The PDK used here is ASAP7 with modified .lib files: the timing, capacitance and power values were changed, while the .lef, .gds and wire RC files are unchanged. All results below are for the modified .lib, and differ from what the original PDK gives.

### src/rtl/imm_gen_pipe.sv
// RV immediate generator (I/S/B/U/J + CSR zimm) with a registered output stage
// and a one-entry skid so in_ready_o never depends combinationally on out_ready_i.
module imm_gen_pipe #(
   parameter int XLEN  = 32,
   parameter int ERR_W = 8
) (
   input  logic             clk_i,
   input  logic             rst_i,
   input  logic             flush_i,
   input  logic             in_valid_i,
   output logic             in_ready_o,
   input  logic [31:0]      instr_i,
   input  logic [2:0]       fmt_i,
   input  logic             zext_i,
   output logic             out_valid_o,
   input  logic             out_ready_i,
   output logic [XLEN-1:0]  imm_o,
   output logic             fmt_err_o,
   output logic [ERR_W-1:0] err_cnt_o
);

   typedef struct packed {
      logic [XLEN-1:0] imm;
      logic            err;
   } ent_t;

   ent_t             w_dec;
   ent_t             r_out;
   ent_t             r_skid;
   logic             r_out_vld;
   logic             r_skid_vld;
   logic [ERR_W-1:0] r_err_cnt;
   logic             w_s;
   logic             w_se;
   logic             w_accept;
   logic             w_deliver;
   logic             w_out_free;

   assign w_s  = instr_i[31];
   assign w_se = w_s & ~zext_i;

   always_comb begin
      w_dec = '0;
      case (fmt_i)
         3'd0: w_dec.imm = {{(XLEN-12){w_se}}, instr_i[31:20]};
         3'd1: w_dec.imm = {{(XLEN-12){w_se}}, instr_i[31:25], instr_i[11:7]};
         3'd2: w_dec.imm = {{(XLEN-13){w_s}}, instr_i[31], instr_i[7],
                            instr_i[30:25], instr_i[11:8], 1'b0};
         3'd3: w_dec.imm = {{(XLEN-32){w_s}}, instr_i[31:12], 12'b0};
         3'd4: w_dec.imm = {{(XLEN-21){w_s}}, instr_i[31], instr_i[19:12],
                            instr_i[20], instr_i[30:21], 1'b0};
         3'd5: w_dec.imm = {{(XLEN-5){1'b0}}, instr_i[19:15]};
         default: w_dec.err = 1'b1;
      endcase
   end

   assign w_accept   = in_valid_i & ~r_skid_vld;
   assign w_deliver  = r_out_vld & out_ready_i;
   assign w_out_free = ~r_out_vld | out_ready_i;

   always_ff @(posedge clk_i or negedge rst_i) begin
      if (!rst_i) begin
         r_out      <= '0;
         r_out_vld  <= 1'b0;
         r_skid     <= '0;
         r_skid_vld <= 1'b0;
      end else if (flush_i) begin
         r_out_vld  <= 1'b0;
         r_skid_vld <= 1'b0;
      end else if (r_skid_vld) begin
         // skid full implies in_ready_o=0, so no accept can race this drain
         if (w_deliver) begin
            r_out      <= r_skid;
            r_out_vld  <= 1'b1;
            r_skid_vld <= 1'b0;
         end
      end else if (w_accept) begin
         if (w_out_free) begin
            r_out     <= w_dec;
            r_out_vld <= 1'b1;
         end else begin
            r_skid     <= w_dec;
            r_skid_vld <= 1'b1;
         end
      end else if (w_deliver) begin
         r_out_vld <= 1'b0;
      end
   end

   always_ff @(posedge clk_i or negedge rst_i) begin
      if (!rst_i)
         r_err_cnt <= '0;
      else if (w_accept && w_dec.err && (r_err_cnt != {ERR_W{1'b1}}))
         r_err_cnt <= r_err_cnt + 1'b1;
   end

   assign in_ready_o  = ~r_skid_vld;
   assign out_valid_o = r_out_vld;
   assign imm_o       = r_out.imm;
   assign fmt_err_o   = r_out.err;
   assign err_cnt_o   = r_err_cnt;

endmodule

### config.mk
export PLATFORM = asap7
export DESIGN_NAME = imm_gen_pipe
export DESIGN_NICKNAME = d
export VERILOG_FILES = /design/src/rtl/imm_gen_pipe.sv
export SDC_FILE = /design/constraint.sdc
export NUM_CORES = 1
export LEC_CHECK = 0
export ABC_AREA = 0
export BC_NLDM_LIB_FILES = /design/modified/asap7sc7p5t_AO_RVT_FF_nldm_211120.lib /design/modified/asap7sc7p5t_INVBUF_RVT_FF_nldm_220122.lib /design/modified/asap7sc7p5t_OA_RVT_FF_nldm_211120.lib /design/modified/asap7sc7p5t_SIMPLE_RVT_FF_nldm_211120.lib /design/modified/asap7sc7p5t_SEQ_RVT_FF_nldm_220123.lib
export BUFFER_PORTS_ARGS = -buffer_cell BUFx4_ASAP7_75t_R
export CAP_MARGIN = 0
export CORE_MARGIN = 0.75
export CORE_UTILIZATION = 35
export CORNER = BC
export CTS_BUF_LIST = BUFx8_ASAP7_75t_R
export CTS_CLUSTER_SIZE = 28
export DETAILED_ROUTE_END_ITERATION = 16
export SLEW_MARGIN = 30
export SYNTH_ARGS = -nofsm -noshare
export SYNTH_HDL_FRONTEND = slang
export SYNTH_SLANG_ARGS = --single-unit
### constraint.sdc
# times in ps, capacitances in fF
create_clock -name clk_i -period 190 [get_ports clk_i]
set_input_delay 28.5 -clock clk_i [delete_from_list [all_inputs] [get_ports clk_i]]
set_output_delay 28.5 -clock clk_i [all_outputs]
set_load 5 [all_outputs]
### asap7_excerpts/config.mk
# Excerpt of asap7/config.mk
# The design's config.mk overrides what is set with ?=.
export DONT_USE_CELLS          = *x1p*_ASAP7* *xp*_ASAP7*
export DONT_USE_CELLS          += SDF* ICG*
export MIN_ROUTING_LAYER       ?= M2
export MIN_CLK_ROUTING_LAYER   ?= M4
export MAX_ROUTING_LAYER       ?= M7
### asap7_excerpts/tech.lef
# Excerpt of asap7/lef/asap7_tech_1x_201209.lef
LAYER M1
  TYPE ROUTING ;
  DIRECTION VERTICAL ;
  PITCH 0.036 ;
  WIDTH 0.018 ;
END M1
LAYER M2
  TYPE ROUTING ;
  DIRECTION HORIZONTAL ;
  WIDTH 0.018 ;
  PITCH 0.045 0.036 ;
END M2
LAYER M3
  TYPE ROUTING ;
  DIRECTION VERTICAL ;
  PITCH 0.036 ;
  WIDTH 0.018 ;
END M3
LAYER M4
  TYPE ROUTING ;
  DIRECTION HORIZONTAL ;
  PITCH 0.048 ;
  WIDTH 0.024 ;
END M4
LAYER M5
  TYPE ROUTING ;
  DIRECTION VERTICAL ;
  PITCH 0.048 ;
  WIDTH 0.024 ;
END M5
LAYER M6
  TYPE ROUTING ;
  DIRECTION HORIZONTAL ;
  PITCH 0.064 ;
  WIDTH 0.032 ;
END M6
LAYER M7
  TYPE ROUTING ;
  DIRECTION VERTICAL ;
  PITCH 0.064 ;
  WIDTH 0.032 ;
  TYPE ROUTING ;
  DIRECTION VERTICAL ;
END M7
# Excerpt of asap7/lef/asap7sc7p5t_28_R_1x_220121a.lef
SITE asap7sc7p5t
  CLASS CORE ;
  SIZE 0.054 BY 0.270 ;
END asap7sc7p5t
### asap7_excerpts/setRC.tcl
# Excerpt of asap7/setRC.tcl
# Resistance in kohm and capacitance in fF, per um of wire. Final timing uses extracted values instead.
set_layer_rc -layer M2 -resistance 4.62311E-02 -capacitance 1.84542E-01
set_layer_rc -layer M3 -resistance 3.63251E-02 -capacitance 1.53955E-01
set_layer_rc -layer M4 -resistance 2.03083E-02 -capacitance 1.89434E-01
set_layer_rc -layer M5 -resistance 1.93005E-02 -capacitance 1.71593E-01
set_layer_rc -layer M6 -resistance 1.18619E-02 -capacitance 1.76146E-01
set_layer_rc -layer M7 -resistance 1.25311E-02 -capacitance 1.47030E-01
set_wire_rc -signal -resistance 3.23151E-02 -capacitance 1.73323E-01
set_wire_rc -clock -resistance 5.13971E-02 -capacitance 1.44549E-01
### asap7_excerpts/modified/cells.lib
/* Modified .lib (not the original ASAP7 values) */
/* Excerpt of the modified library that the flow read. It holds, for a selection of cell families,
   the type with the most instances after synthesis. Some cells of the worst setup path after layout
   are included. Delay tables are given for some arcs of that path, cut to the rows and columns near
   its slews and loads. Of an arc's conditions, only those that set its delay on the path are kept.
   The other tables are samples, cut to their first index points. All files have the units and
   conditions of the first. Everything else is left out. */
/* /design/modified/asap7sc7p5t_AO_RVT_FF_nldm_211120.lib (modified) */
library (asap7sc7p5t_AO_RVT_FF_nldm_211120) {
  delay_model : table_lookup;
  capacitive_load_unit (1,ff);
  leakage_power_unit : "1pW";
  time_unit : "1ps";
  voltage_unit : "1V";
  input_threshold_pct_fall : 50;
  input_threshold_pct_rise : 50;
  nom_voltage : 0.77;
  output_threshold_pct_fall : 50;
  output_threshold_pct_rise : 50;
  slew_lower_threshold_pct_fall : 10;
  slew_lower_threshold_pct_rise : 10;
  slew_upper_threshold_pct_fall : 90;
  slew_upper_threshold_pct_rise : 90;
  lu_table_template (delay_template_7x7_x1) {
    variable_1 : input_net_transition;
    variable_2 : total_output_net_capacitance;
  }
  power_lut_template (power_template_7x7_x1) {
    variable_1 : input_transition_time;
    variable_2 : total_output_net_capacitance;
  }
  cell (AOI21x1_ASAP7_75t_R) {
    area : 0.11664;
    pin (Y) {
      direction : output;
      function : "(!A1 * !B) + (!A2 * !B)";
      timing () {
        related_pin : "B";
        timing_sense : negative_unate;
        timing_type : combinational;
        when : "(A1 * !A2)";
        cell_rise (delay_template_7x7_x1) {
          index_1 ("5, 10");
          index_2 ("0.72, 1.44");
          values ( \
            "9.69504, 12.122", \
            "11.5771, 14.0321" \
          );
        }
      }
    }
    pin (A1) {
      direction : input;
      capacitance : 1.23979;
    }
    pin (A2) {
      direction : input;
      capacitance : 1.08977;
    }
    pin (B) {
      direction : input;
      capacitance : 1.24162;
    }
  }
  cell (AOI221x1_ASAP7_75t_R) {
    area : 0.20412;
    leakage_power () {
      value : 98.5351;
    }
    pin (Y) {
      direction : output;
      function : "(!A1 * !B1 * !C) + (!A1 * !B2 * !C) + (!A2 * !B1 * !C) + (!A2 * !B2 * !C)";
      internal_power () {
        related_pin : "C";
        when : "(!A1 * !A2 * !B1 * !B2)";
        rise_power (power_template_7x7_x1) {
          index_1 ("5, 10");
          index_2 ("0.72, 1.44, 2.88");
          values ( \
            "0.165897, 0.167919, 0.169668", \
            "0.161844, 0.163934, 0.16491" \
          );
        }
      }
    }
    pin (A1) {
      direction : input;
      capacitance : 0.975663;
    }
    pin (A2) {
      direction : input;
      capacitance : 0.929709;
    }
    pin (B1) {
      direction : input;
      capacitance : 0.978058;
    }
    pin (B2) {
      direction : input;
      capacitance : 0.937198;
    }
    pin (C) {
      direction : input;
      capacitance : 0.953341;
    }
  }
}
/* /design/modified/asap7sc7p5t_INVBUF_RVT_FF_nldm_220122.lib (modified) */
library (asap7sc7p5t_INVBUF_RVT_FF_nldm_211120) {
  lu_table_template (delay_template_7x7_x1) {
    variable_1 : input_net_transition;
    variable_2 : total_output_net_capacitance;
  }
  cell (BUFx2_ASAP7_75t_R) {
    area : 0.0729;
    leakage_power () {
      value : 80.8901;
    }
    pin (Y) {
      direction : output;
      function : "A";
    }
    pin (A) {
      direction : input;
      capacitance : 0.594353;
    }
  }
  cell (BUFx3_ASAP7_75t_R) {
    area : 0.08748;
    pin (Y) {
      direction : output;
      function : "A";
      timing () {
        related_pin : "A";
        timing_sense : positive_unate;
        timing_type : combinational;
        cell_fall (delay_template_7x7_x1) {
          index_1 ("20, 40");
          index_2 ("5.76, 11.52, 23.04");
          values ( \
            "18.0166, 22.1071, 29.8273", \
            "22.1243, 26.2953, 34.0522" \
          );
        }
      }
    }
    pin (A) {
      direction : input;
      capacitance : 0.714318;
    }
  }
  cell (INVx1_ASAP7_75t_R) {
    area : 0.04374;
    leakage_power () {
      value : 31.3116;
    }
    pin (Y) {
      direction : output;
      function : "!A";
      timing () {
        related_pin : "A";
        timing_sense : negative_unate;
        timing_type : combinational;
        cell_rise (delay_template_7x7_x1) {
          index_1 ("5, 10, 20");
          index_2 ("0.72, 1.44, 2.88");
          values ( \
            "5.35398, 7.38976, 11.3761", \
            "6.87759, 9.12331, 13.0917", \
            "9.03379, 12.0168, 16.7173" \
          );
        }
      }
    }
    pin (A) {
      direction : input;
      capacitance : 0.574321;
    }
  }
}
/* /design/modified/asap7sc7p5t_OA_RVT_FF_nldm_211120.lib (modified) */
library (asap7sc7p5t_OA_RVT_FF_nldm_211120) {
  lu_table_template (delay_template_7x7_x1) {
    variable_1 : input_net_transition;
    variable_2 : total_output_net_capacitance;
  }
  cell (OA21x2_ASAP7_75t_R) {
    area : 0.10206;
    leakage_power () {
      value : 214.291;
    }
    pin (Y) {
      direction : output;
      function : "(A1 * B) + (A2 * B)";
      timing () {
        related_pin : "A1";
        timing_sense : positive_unate;
        timing_type : combinational;
        cell_rise (delay_template_7x7_x1) {
          index_1 ("5, 10");
          index_2 ("1.44, 2.88");
          values ( \
            "15.4645, 17.9666", \
            "16.9095, 19.4122" \
          );
        }
      }
    }
    pin (A1) {
      direction : input;
      capacitance : 0.649275;
    }
    pin (A2) {
      direction : input;
      capacitance : 0.680915;
    }
    pin (B) {
      direction : input;
      capacitance : 0.668137;
    }
  }
}
/* /design/modified/asap7sc7p5t_SIMPLE_RVT_FF_nldm_211120.lib (modified) */
library (asap7sc7p5t_SIMPLE_RVT_FF_nldm_250407) {
  lu_table_template (delay_template_7x7) {
    variable_1 : input_net_transition;
    variable_2 : total_output_net_capacitance;
  }
  power_lut_template (power_template_7x7) {
    variable_1 : input_transition_time;
    variable_2 : total_output_net_capacitance;
  }
  cell (AND2x2_ASAP7_75t_R) {
    area : 0.08748;
    pin (Y) {
      direction : output;
      function : "(A * B)";
      timing () {
        related_pin : "B";
        timing_sense : positive_unate;
        timing_type : combinational;
        cell_fall (delay_template_7x7) {
          index_1 ("10, 20, 40");
          index_2 ("1.44, 2.88");
          values ( \
            "15.5715, 17.8149", \
            "18.7696, 20.9977", \
            "23.5796, 25.9486" \
          );
        }
      }
    }
    pin (A) {
      direction : input;
      capacitance : 0.51463;
    }
    pin (B) {
      direction : input;
      capacitance : 0.52508;
    }
  }
  cell (AND4x1_ASAP7_75t_R) {
    area : 0.10206;
    cell_leakage_power : 96.1414;
    leakage_power () {
      value : 96.1414;
    }
    pin (Y) {
      direction : output;
      function : "(A * B * C * D)";
      internal_power () {
        related_pin : "D";
        rise_power (power_template_7x7) {
          index_1 ("5, 10");
          index_2 ("0.72, 1.44, 2.88");
          values ( \
            "0.25087, 0.255623, 0.263463", \
            "0.244422, 0.249084, 0.256608" \
          );
        }
      }
    }
    pin (A) {
      direction : input;
      capacitance : 0.598407;
    }
    pin (B) {
      direction : input;
      capacitance : 0.558612;
    }
    pin (C) {
      direction : input;
      capacitance : 0.557021;
    }
    pin (D) {
      direction : input;
      capacitance : 0.573351;
    }
  }
  cell (NAND2x1_ASAP7_75t_R) {
    area : 0.08748;
    cell_leakage_power : 99.311;
    leakage_power () {
      value : 99.311;
    }
    pin (Y) {
      direction : output;
      function : "(!A) + (!B)";
      timing () {
        related_pin : "A";
        timing_sense : negative_unate;
        timing_type : combinational;
        cell_fall (delay_template_7x7) {
          index_1 ("10, 20, 40");
          index_2 ("2.88, 5.76, 11.52");
          values ( \
            "9.37944, 14.285, 24.0313", \
            "10.8753, 15.9713, 25.7499", \
            "13.0051, 18.8223, 29.0965" \
          );
        }
      }
    }
    pin (A) {
      direction : input;
      capacitance : 0.895553;
    }
    pin (B) {
      direction : input;
      capacitance : 0.896856;
    }
  }
  cell (NOR2x1_ASAP7_75t_R) {
    area : 0.08748;
    cell_leakage_power : 89.4522;
    leakage_power () {
      value : 89.4522;
    }
    pin (Y) {
      direction : output;
      function : "(!A * !B)";
      timing () {
        related_pin : "A";
        timing_sense : negative_unate;
        timing_type : combinational;
        cell_rise (delay_template_7x7) {
          index_1 ("5, 10");
          index_2 ("0.72, 1.44, 2.88");
          values ( \
            "9.26698, 11.8471, 16.8934", \
            "10.9315, 13.594, 18.6655" \
          );
        }
      }
    }
    pin (A) {
      direction : input;
      capacitance : 1.07855;
    }
    pin (B) {
      direction : input;
      capacitance : 1.09315;
    }
  }
  cell (OR3x1_ASAP7_75t_R) {
    area : 0.08748;
    cell_leakage_power : 84.4558;
    leakage_power () {
      value : 84.4558;
    }
    pin (Y) {
      direction : output;
      function : "(A) + (B) + (C)";
    }
    pin (A) {
      direction : input;
      capacitance : 0.509882;
    }
    pin (B) {
      direction : input;
      capacitance : 0.478286;
    }
    pin (C) {
      direction : input;
      capacitance : 0.504089;
    }
  }
  cell (OR4x2_ASAP7_75t_R) {
    area : 0.11664;
    pin (Y) {
      direction : output;
      function : "(A) + (B) + (C) + (D)";
      timing () {
        related_pin : "D";
        timing_sense : positive_unate;
        timing_type : combinational;
        cell_fall (delay_template_7x7) {
          index_1 ("20, 40, 80");
          index_2 ("5.76, 11.52");
          values ( \
            "44.5179, 53.5408", \
            "47.288, 56.3253", \
            "51.5961, 60.8095" \
          );
        }
      }
    }
    pin (A) {
      direction : input;
      capacitance : 0.512423;
    }
    pin (B) {
      direction : input;
      capacitance : 0.478897;
    }
    pin (C) {
      direction : input;
      capacitance : 0.477113;
    }
    pin (D) {
      direction : input;
      capacitance : 0.491178;
    }
  }
  cell (TIEHIx1_ASAP7_75t_R) {
    area : 0.04374;
    cell_leakage_power : 0.968628;
    leakage_power () {
      value : 0.968628;
    }
    pin (H) {
      direction : output;
      function : "1";
    }
  }
  cell (XNOR2x1_ASAP7_75t_R) {
    area : 0.17496;
    cell_leakage_power : 209.402;
    leakage_power () {
      value : 209.402;
    }
    pin (Y) {
      direction : output;
      function : "(A * B) + (!A * !B)";
      timing () {
        related_pin : "A";
        timing_sense : non_unate;
        timing_type : combinational;
        cell_rise (delay_template_7x7) {
          index_1 ("5, 10, 20");
          index_2 ("0.72, 1.44");
          values ( \
            "9.78569, 12.4004", \
            "11.8556, 14.4211", \
            "15.124, 18.3044" \
          );
        }
      }
    }
    pin (A) {
      direction : input;
      capacitance : 1.69803;
    }
    pin (B) {
      direction : input;
      capacitance : 1.71623;
    }
  }
}
/* /design/modified/asap7sc7p5t_SEQ_RVT_FF_nldm_220123.lib (modified) */
library (asap7sc7p5t_SEQ_RVT_FF_nldm_220123) {
  lu_table_template (delay_template_7x7) {
    variable_1 : input_net_transition;
    variable_2 : total_output_net_capacitance;
  }
  power_lut_template (passive_power_template_7x1) {
    variable_1 : input_transition_time;
  }
  cell (DFFASRHQNx1_ASAP7_75t_R) {
    area : 0.37908;
    leakage_power () {
      value : 186.858;
    }
    pin (QN) {
      direction : output;
      function : "IQN";
      timing () {
        related_pin : "CLK";
        timing_sense : non_unate;
        timing_type : rising_edge;
        cell_rise (delay_template_7x7) {
          index_1 ("5, 10, 20");
          index_2 ("1.44, 2.88, 5.76, 11.52");
          values ( \
            "36.833, 42.1379, 50.9449, 65.9262", \
            "38.2209, 43.5284, 52.3336, 67.3486", \
            "40.6854, 45.9924, 54.8003, 69.8096" \
          );
        }
      }
    }
    pin (CLK) {
      direction : input;
      capacitance : 0.52831;
      internal_power () {
        when : "(!D * !RESETN * !SETN * !QN)";
        rise_power (passive_power_template_7x1) {
          index_1 ("5, 10");
          values ( \
            "0.24084, 0.237355" \
          );
        }
      }
    }
    pin (D) {
      direction : input;
      capacitance : 0.6546;
    }
    pin (RESETN) {
      direction : input;
      capacitance : 0.843054;
    }
    pin (SETN) {
      direction : input;
      capacitance : 1.22268;
    }
    ff (IQN,IQNN) {
      clear : "!SETN";
      clocked_on : "CLK";
      next_state : "!D";
      preset : "!RESETN";
    }
  }
}
The following results are with the modified .lib, not the original.
# Use of the excerpt's cells after synthesis
# cell_type n area_um2
set synth_cell_usage {}
lappend synth_cell_usage {DFFASRHQNx1 76 28.810}
lappend synth_cell_usage {INVx1 73 3.193}
lappend synth_cell_usage {AND4x1 34 3.470}
lappend synth_cell_usage {AOI221x1 26 5.307}
lappend synth_cell_usage {AOI21x1 26 3.033}
lappend synth_cell_usage {AND2x2 23 2.012}
lappend synth_cell_usage {NAND2x1 19 1.662}
lappend synth_cell_usage {OR3x1 18 1.575}
lappend synth_cell_usage {BUFx2 18 1.312}
lappend synth_cell_usage {OA21x2 11 1.123}
lappend synth_cell_usage {BUFx3 9 0.787}
lappend synth_cell_usage {NOR2x1 4 0.350}
lappend synth_cell_usage {XNOR2x1 1 0.175}
lappend synth_cell_usage {OR4x2 1 0.117}
lappend synth_cell_usage {TIEHIx1 1 0.044}
lappend synth_cell_usage {{other types (23)} 120 14.347}
lappend synth_cell_usage {{all cells} 460 67.316}

# Worst setup path after layout, arc by arc
# Extracted parasitics: loads include the wires, and delays are computed at the effective capacitance, not at the whole load.
dict set report layout_launch {
  path_type {reg2reg}
  launch_clk_at_ps 34.2
}
# cell_type pins edges input_wire_delay_ps input_slew_ps fanout load_fF cell_delay_ps
set layout_arcs {}
lappend layout_arcs {DFFASRHQNx1 {CLK to QN} {rise to rise} 0.0 11.0 4 3.23 44.7}
lappend layout_arcs {NAND2x1 {A to Y} {rise to fall} 0.5 27.3 5 4.23 13.9}
lappend layout_arcs {OR4x2 {D to Y} {fall to fall} 0.5 20.8 6 5.84 44.2}
lappend layout_arcs {BUFx3 {A to Y} {fall to fall} 1.4 26.0 15 17.89 25.6}
lappend layout_arcs {AND2x2 {B to Y} {fall to fall} 4.0 33.0 1 1.31 21.7}
lappend layout_arcs {AOI21x1 {B to Y} {fall to rise} 0.1 7.6 1 0.79 10.9}
dict set report layout_capture {
  arrival_ps 201.6
  required_time_ps 211.1
  path_slack_ps 9.5
}

The following results are with the modified .lib, not the original.
==> out/results.tsv <==
metric	value	unit
die_y	15.4	um
start_util	0.354	
port_buffers	76	
maxCapViolations	0	
fin_crit	181	ps
ys_warn_count	1	
grt_pass1_wl	2420	um
final_nets	650	
n_fill_cell	975	
overflow	0	
core_area	190	um^2
synth-seq-cells	76	
outcome	completed	
fmax	5540	MHz
seq_area_frac_synth	0.428	
finalNonFillerCells	715	
cts_buffers	9	
cp-end-kind	register	
p_total	1.92	mW
rrSetupSlack	9	ps
clock_sinks	76	
required	211	ps
rr_worst_depth	5	
synth_area	67.3	um^2
syn_inst	460	
finalHoldViolCount	0	
grt_max_degree	62	
netlist.area_leader.share	0.428	
worstPathMaxFanout	15	
ant_nets	0	
cts_root_buf	BUFx8	
tns	0	ps
wl_per_cell	2.12	um
fin_crit_sh	0.950	
hp-class	primary input to asynchronous set/reset pin	
worst_path_max_delay_cell	DFFASRHQNx1	
ir_drop	5.61	mV
path_class	register to register	
yosys-top-cells-area	DFFASRHQNx1, AOI221x1, AND4x1, INVx1, AOI21x1	
maxSlewViolCount	0	
dieArea	236	um^2
startpoint_type	register	
clk_pin_slew	11	ps
avgSynthCellArea	0.146	um^2
path_cells	NAND2x1 -> OR4x2 -> BUFx3 -> AND2x2 -> AOI21x1	
critPathArrivalTime	202	ps
powerDensity	23500	nW/um^2
yosysUniqueCellTypes	38	
placed_cells	697	
p_leak	49.8	nW
max_slew_margin	0.713	
rr_endpoint	r_skid[2]$_DFFE_PN0P_	
cts_buffer_depth	2	
synth_largest_area_cell	DFFASRHQNx1	
drive_gt1_frac	0.315	
tritoncts	done	
skew	2.27	ps
fin_util	0.430	
critPathMaxStageDelay	45	ps
gp_congestion	0.577	
num_rows	51	
grt_use_total	0.0813	
cts-resized-gates	0	
reg2reg_from	r_skid_vld$_DFF_PN0_	
num_vias	5075	
wl	1520	um
tightest_slew	91.7	ps
worst_slack	9.48	ps
pin_count	84	
dr.pass1.iters	3	
htreeDepth	3	
clk_latency	35	ps
viasPerCell	7.10	
place_hpwl	1090	um
rsz0062_at_grt	no	
first_iter_violations	99	
syn2layout_area_growth	21.7	%
final_cell_mix	DFFASRHQNx1, TIEHIx1, BUFx4	
dp_slack	7.79	ps
grt_pass1_vias	4821	
diodes	0	
die_w	15.4	um
route.detailed.drc	0	
setup_viol	0	
[power by group]
group / leakage (nW) / internal, mW / switching (mW)
combinational: 39.3 / 0.327 / 0.466
clock: 1.59 / 0.211 / 0.238
sequential: 8.93 / 0.567 / 0.113
total: 49.8 / 1.11 / 0.817
[cell usage after synthesis]
cell type / number
AOI211x1: 2
AO21x1: 9
OR3x2: 9
BUFx4f: 4
TIEHIx1: 1
INVx2: 1
NOR2x1: 4
AO22x1: 9
OAI21x1: 4
BUFx2: 18
OR4x1: 9
BUFx6f: 7
AND4x2: 10
AOI21x1: 26
INVx1: 73
AND4x1: 34
AND2x4: 1
AND3x1: 11
AOI221x1: 26
AND2x2: 23
BUFx12f: 2
BUFx3: 9
NOR3x1: 1
AO22x2: 1
INVx3: 2
AOI22x1: 16
NOR2x2: 2
NAND2x2: 1
XNOR2x1: 1
OR2x2: 3
OR5x1: 5
DFFASRHQNx1: 76
NAND2x1: 19
OR4x2: 1
OR3x1: 18
OA211x2: 10
OAI22x1: 1
OA21x2: 11
[worst max-delay path by stage]
stage | startpoint | to | slack (ps) | cells past startpoint
after floorplan | r_skid_vld$_DFF_PN0_ | imm_o[5]$_DFFE_PN0P_ | 3 | 6
after global placement | out_valid_o$_DFFE_PN0P_ | imm_o[15]$_DFFE_PN0P_ | 11 | 6
after detailed placement | out_valid_o$_DFFE_PN0P_ | imm_o[25]$_DFFE_PN0P_ | 8 | 6
after CTS | out_valid_o$_DFFE_PN0P_ | imm_o[17]$_DFFE_PN0P_ | 4 | 6
after global routing | r_skid_vld$_DFF_PN0_ | imm_o[25]$_DFFE_PN0P_ | 3 | 6
final | r_skid_vld$_DFF_PN0_ | r_skid[2]$_DFFE_PN0P_ | 9 | 5
[cells by family (layout without fill, tap and decap cells)]
logic type | Yosys count | count (layout) | share of synthesized area
buffers and inverters | 116 | 194 | 0.112
other | 1 | 76 | 0.000650
and+or+nand+nor | 151 | 151 | 0.219
xor gates and xnor gates | 1 | 1 | 0.00260
DFF | 76 | 76 | 0.428
AOI/OAI and AO/OA | 115 | 115 | 0.238
[worst max-delay path: cells and delay by family (launching register included)]
kind | cells | cell delay, ps
flip-flops | 1 | 45
buffers and inverters | 1 | 26
AND/OR/NAND/NOR | 3 | 80
AO/OA/AOI/OAI | 1 | 11
[stage by stage]
| step | instance area (um^2) | hold WS (ps) |
|---|---|---|
| final | 81.9 | 3.78 |
| after global routing | 81.9 | 4.65 |
| after CTS | 81.7 | 3.96 |
| after detailed placement | 79.6 | 37.0 |
| after global placement | 79.6 | 36.8 |
| after floorplan | 70.6 | 13.1 |
[repair_timing]
item / 4_1_cts / 5_1_grt
setup buffers: 0 / 2
endpoints found under the setup margin: 0 / 19
endpoints found under the hold margin: 15 / 0
hold buffers: 1 / 0
[registers in the layout (all words and copies together) (netlist names)]
register	count
out_valid_o	1
fmt_err_o	1
err_cnt_o	8
imm_o	32
r_skid	33
r_skid_vld	1
[per-layer routing]
layer	routed length, um	track usage	vias to the layer above
M2	571	0.180	2873
M1	-	-	1853
M4	130	0.0231	58
M6	0	0	0
M5	46	0.0249	0
M7	0	0	-
M3	770	0.168	291
[cell type report]
type / instances / area (um^2) / area share
clock buffer: 9 / 1.57 / 0.0192
clock inverter: 6 / 0.467 / 0.00570
inverter: 76 / 3.40 / 0.0415
multi-input combinational: 267 / 31.0 / 0.378
sequential: 76 / 28.8 / 0.352
tap: 102 / 2.97 / 0.0363
tie: 76 / 3.32 / 0.0406
timing repair buffer: 103 / 10.4 / 0.127
No activity file was read; power rests on OpenSTA's default activity.
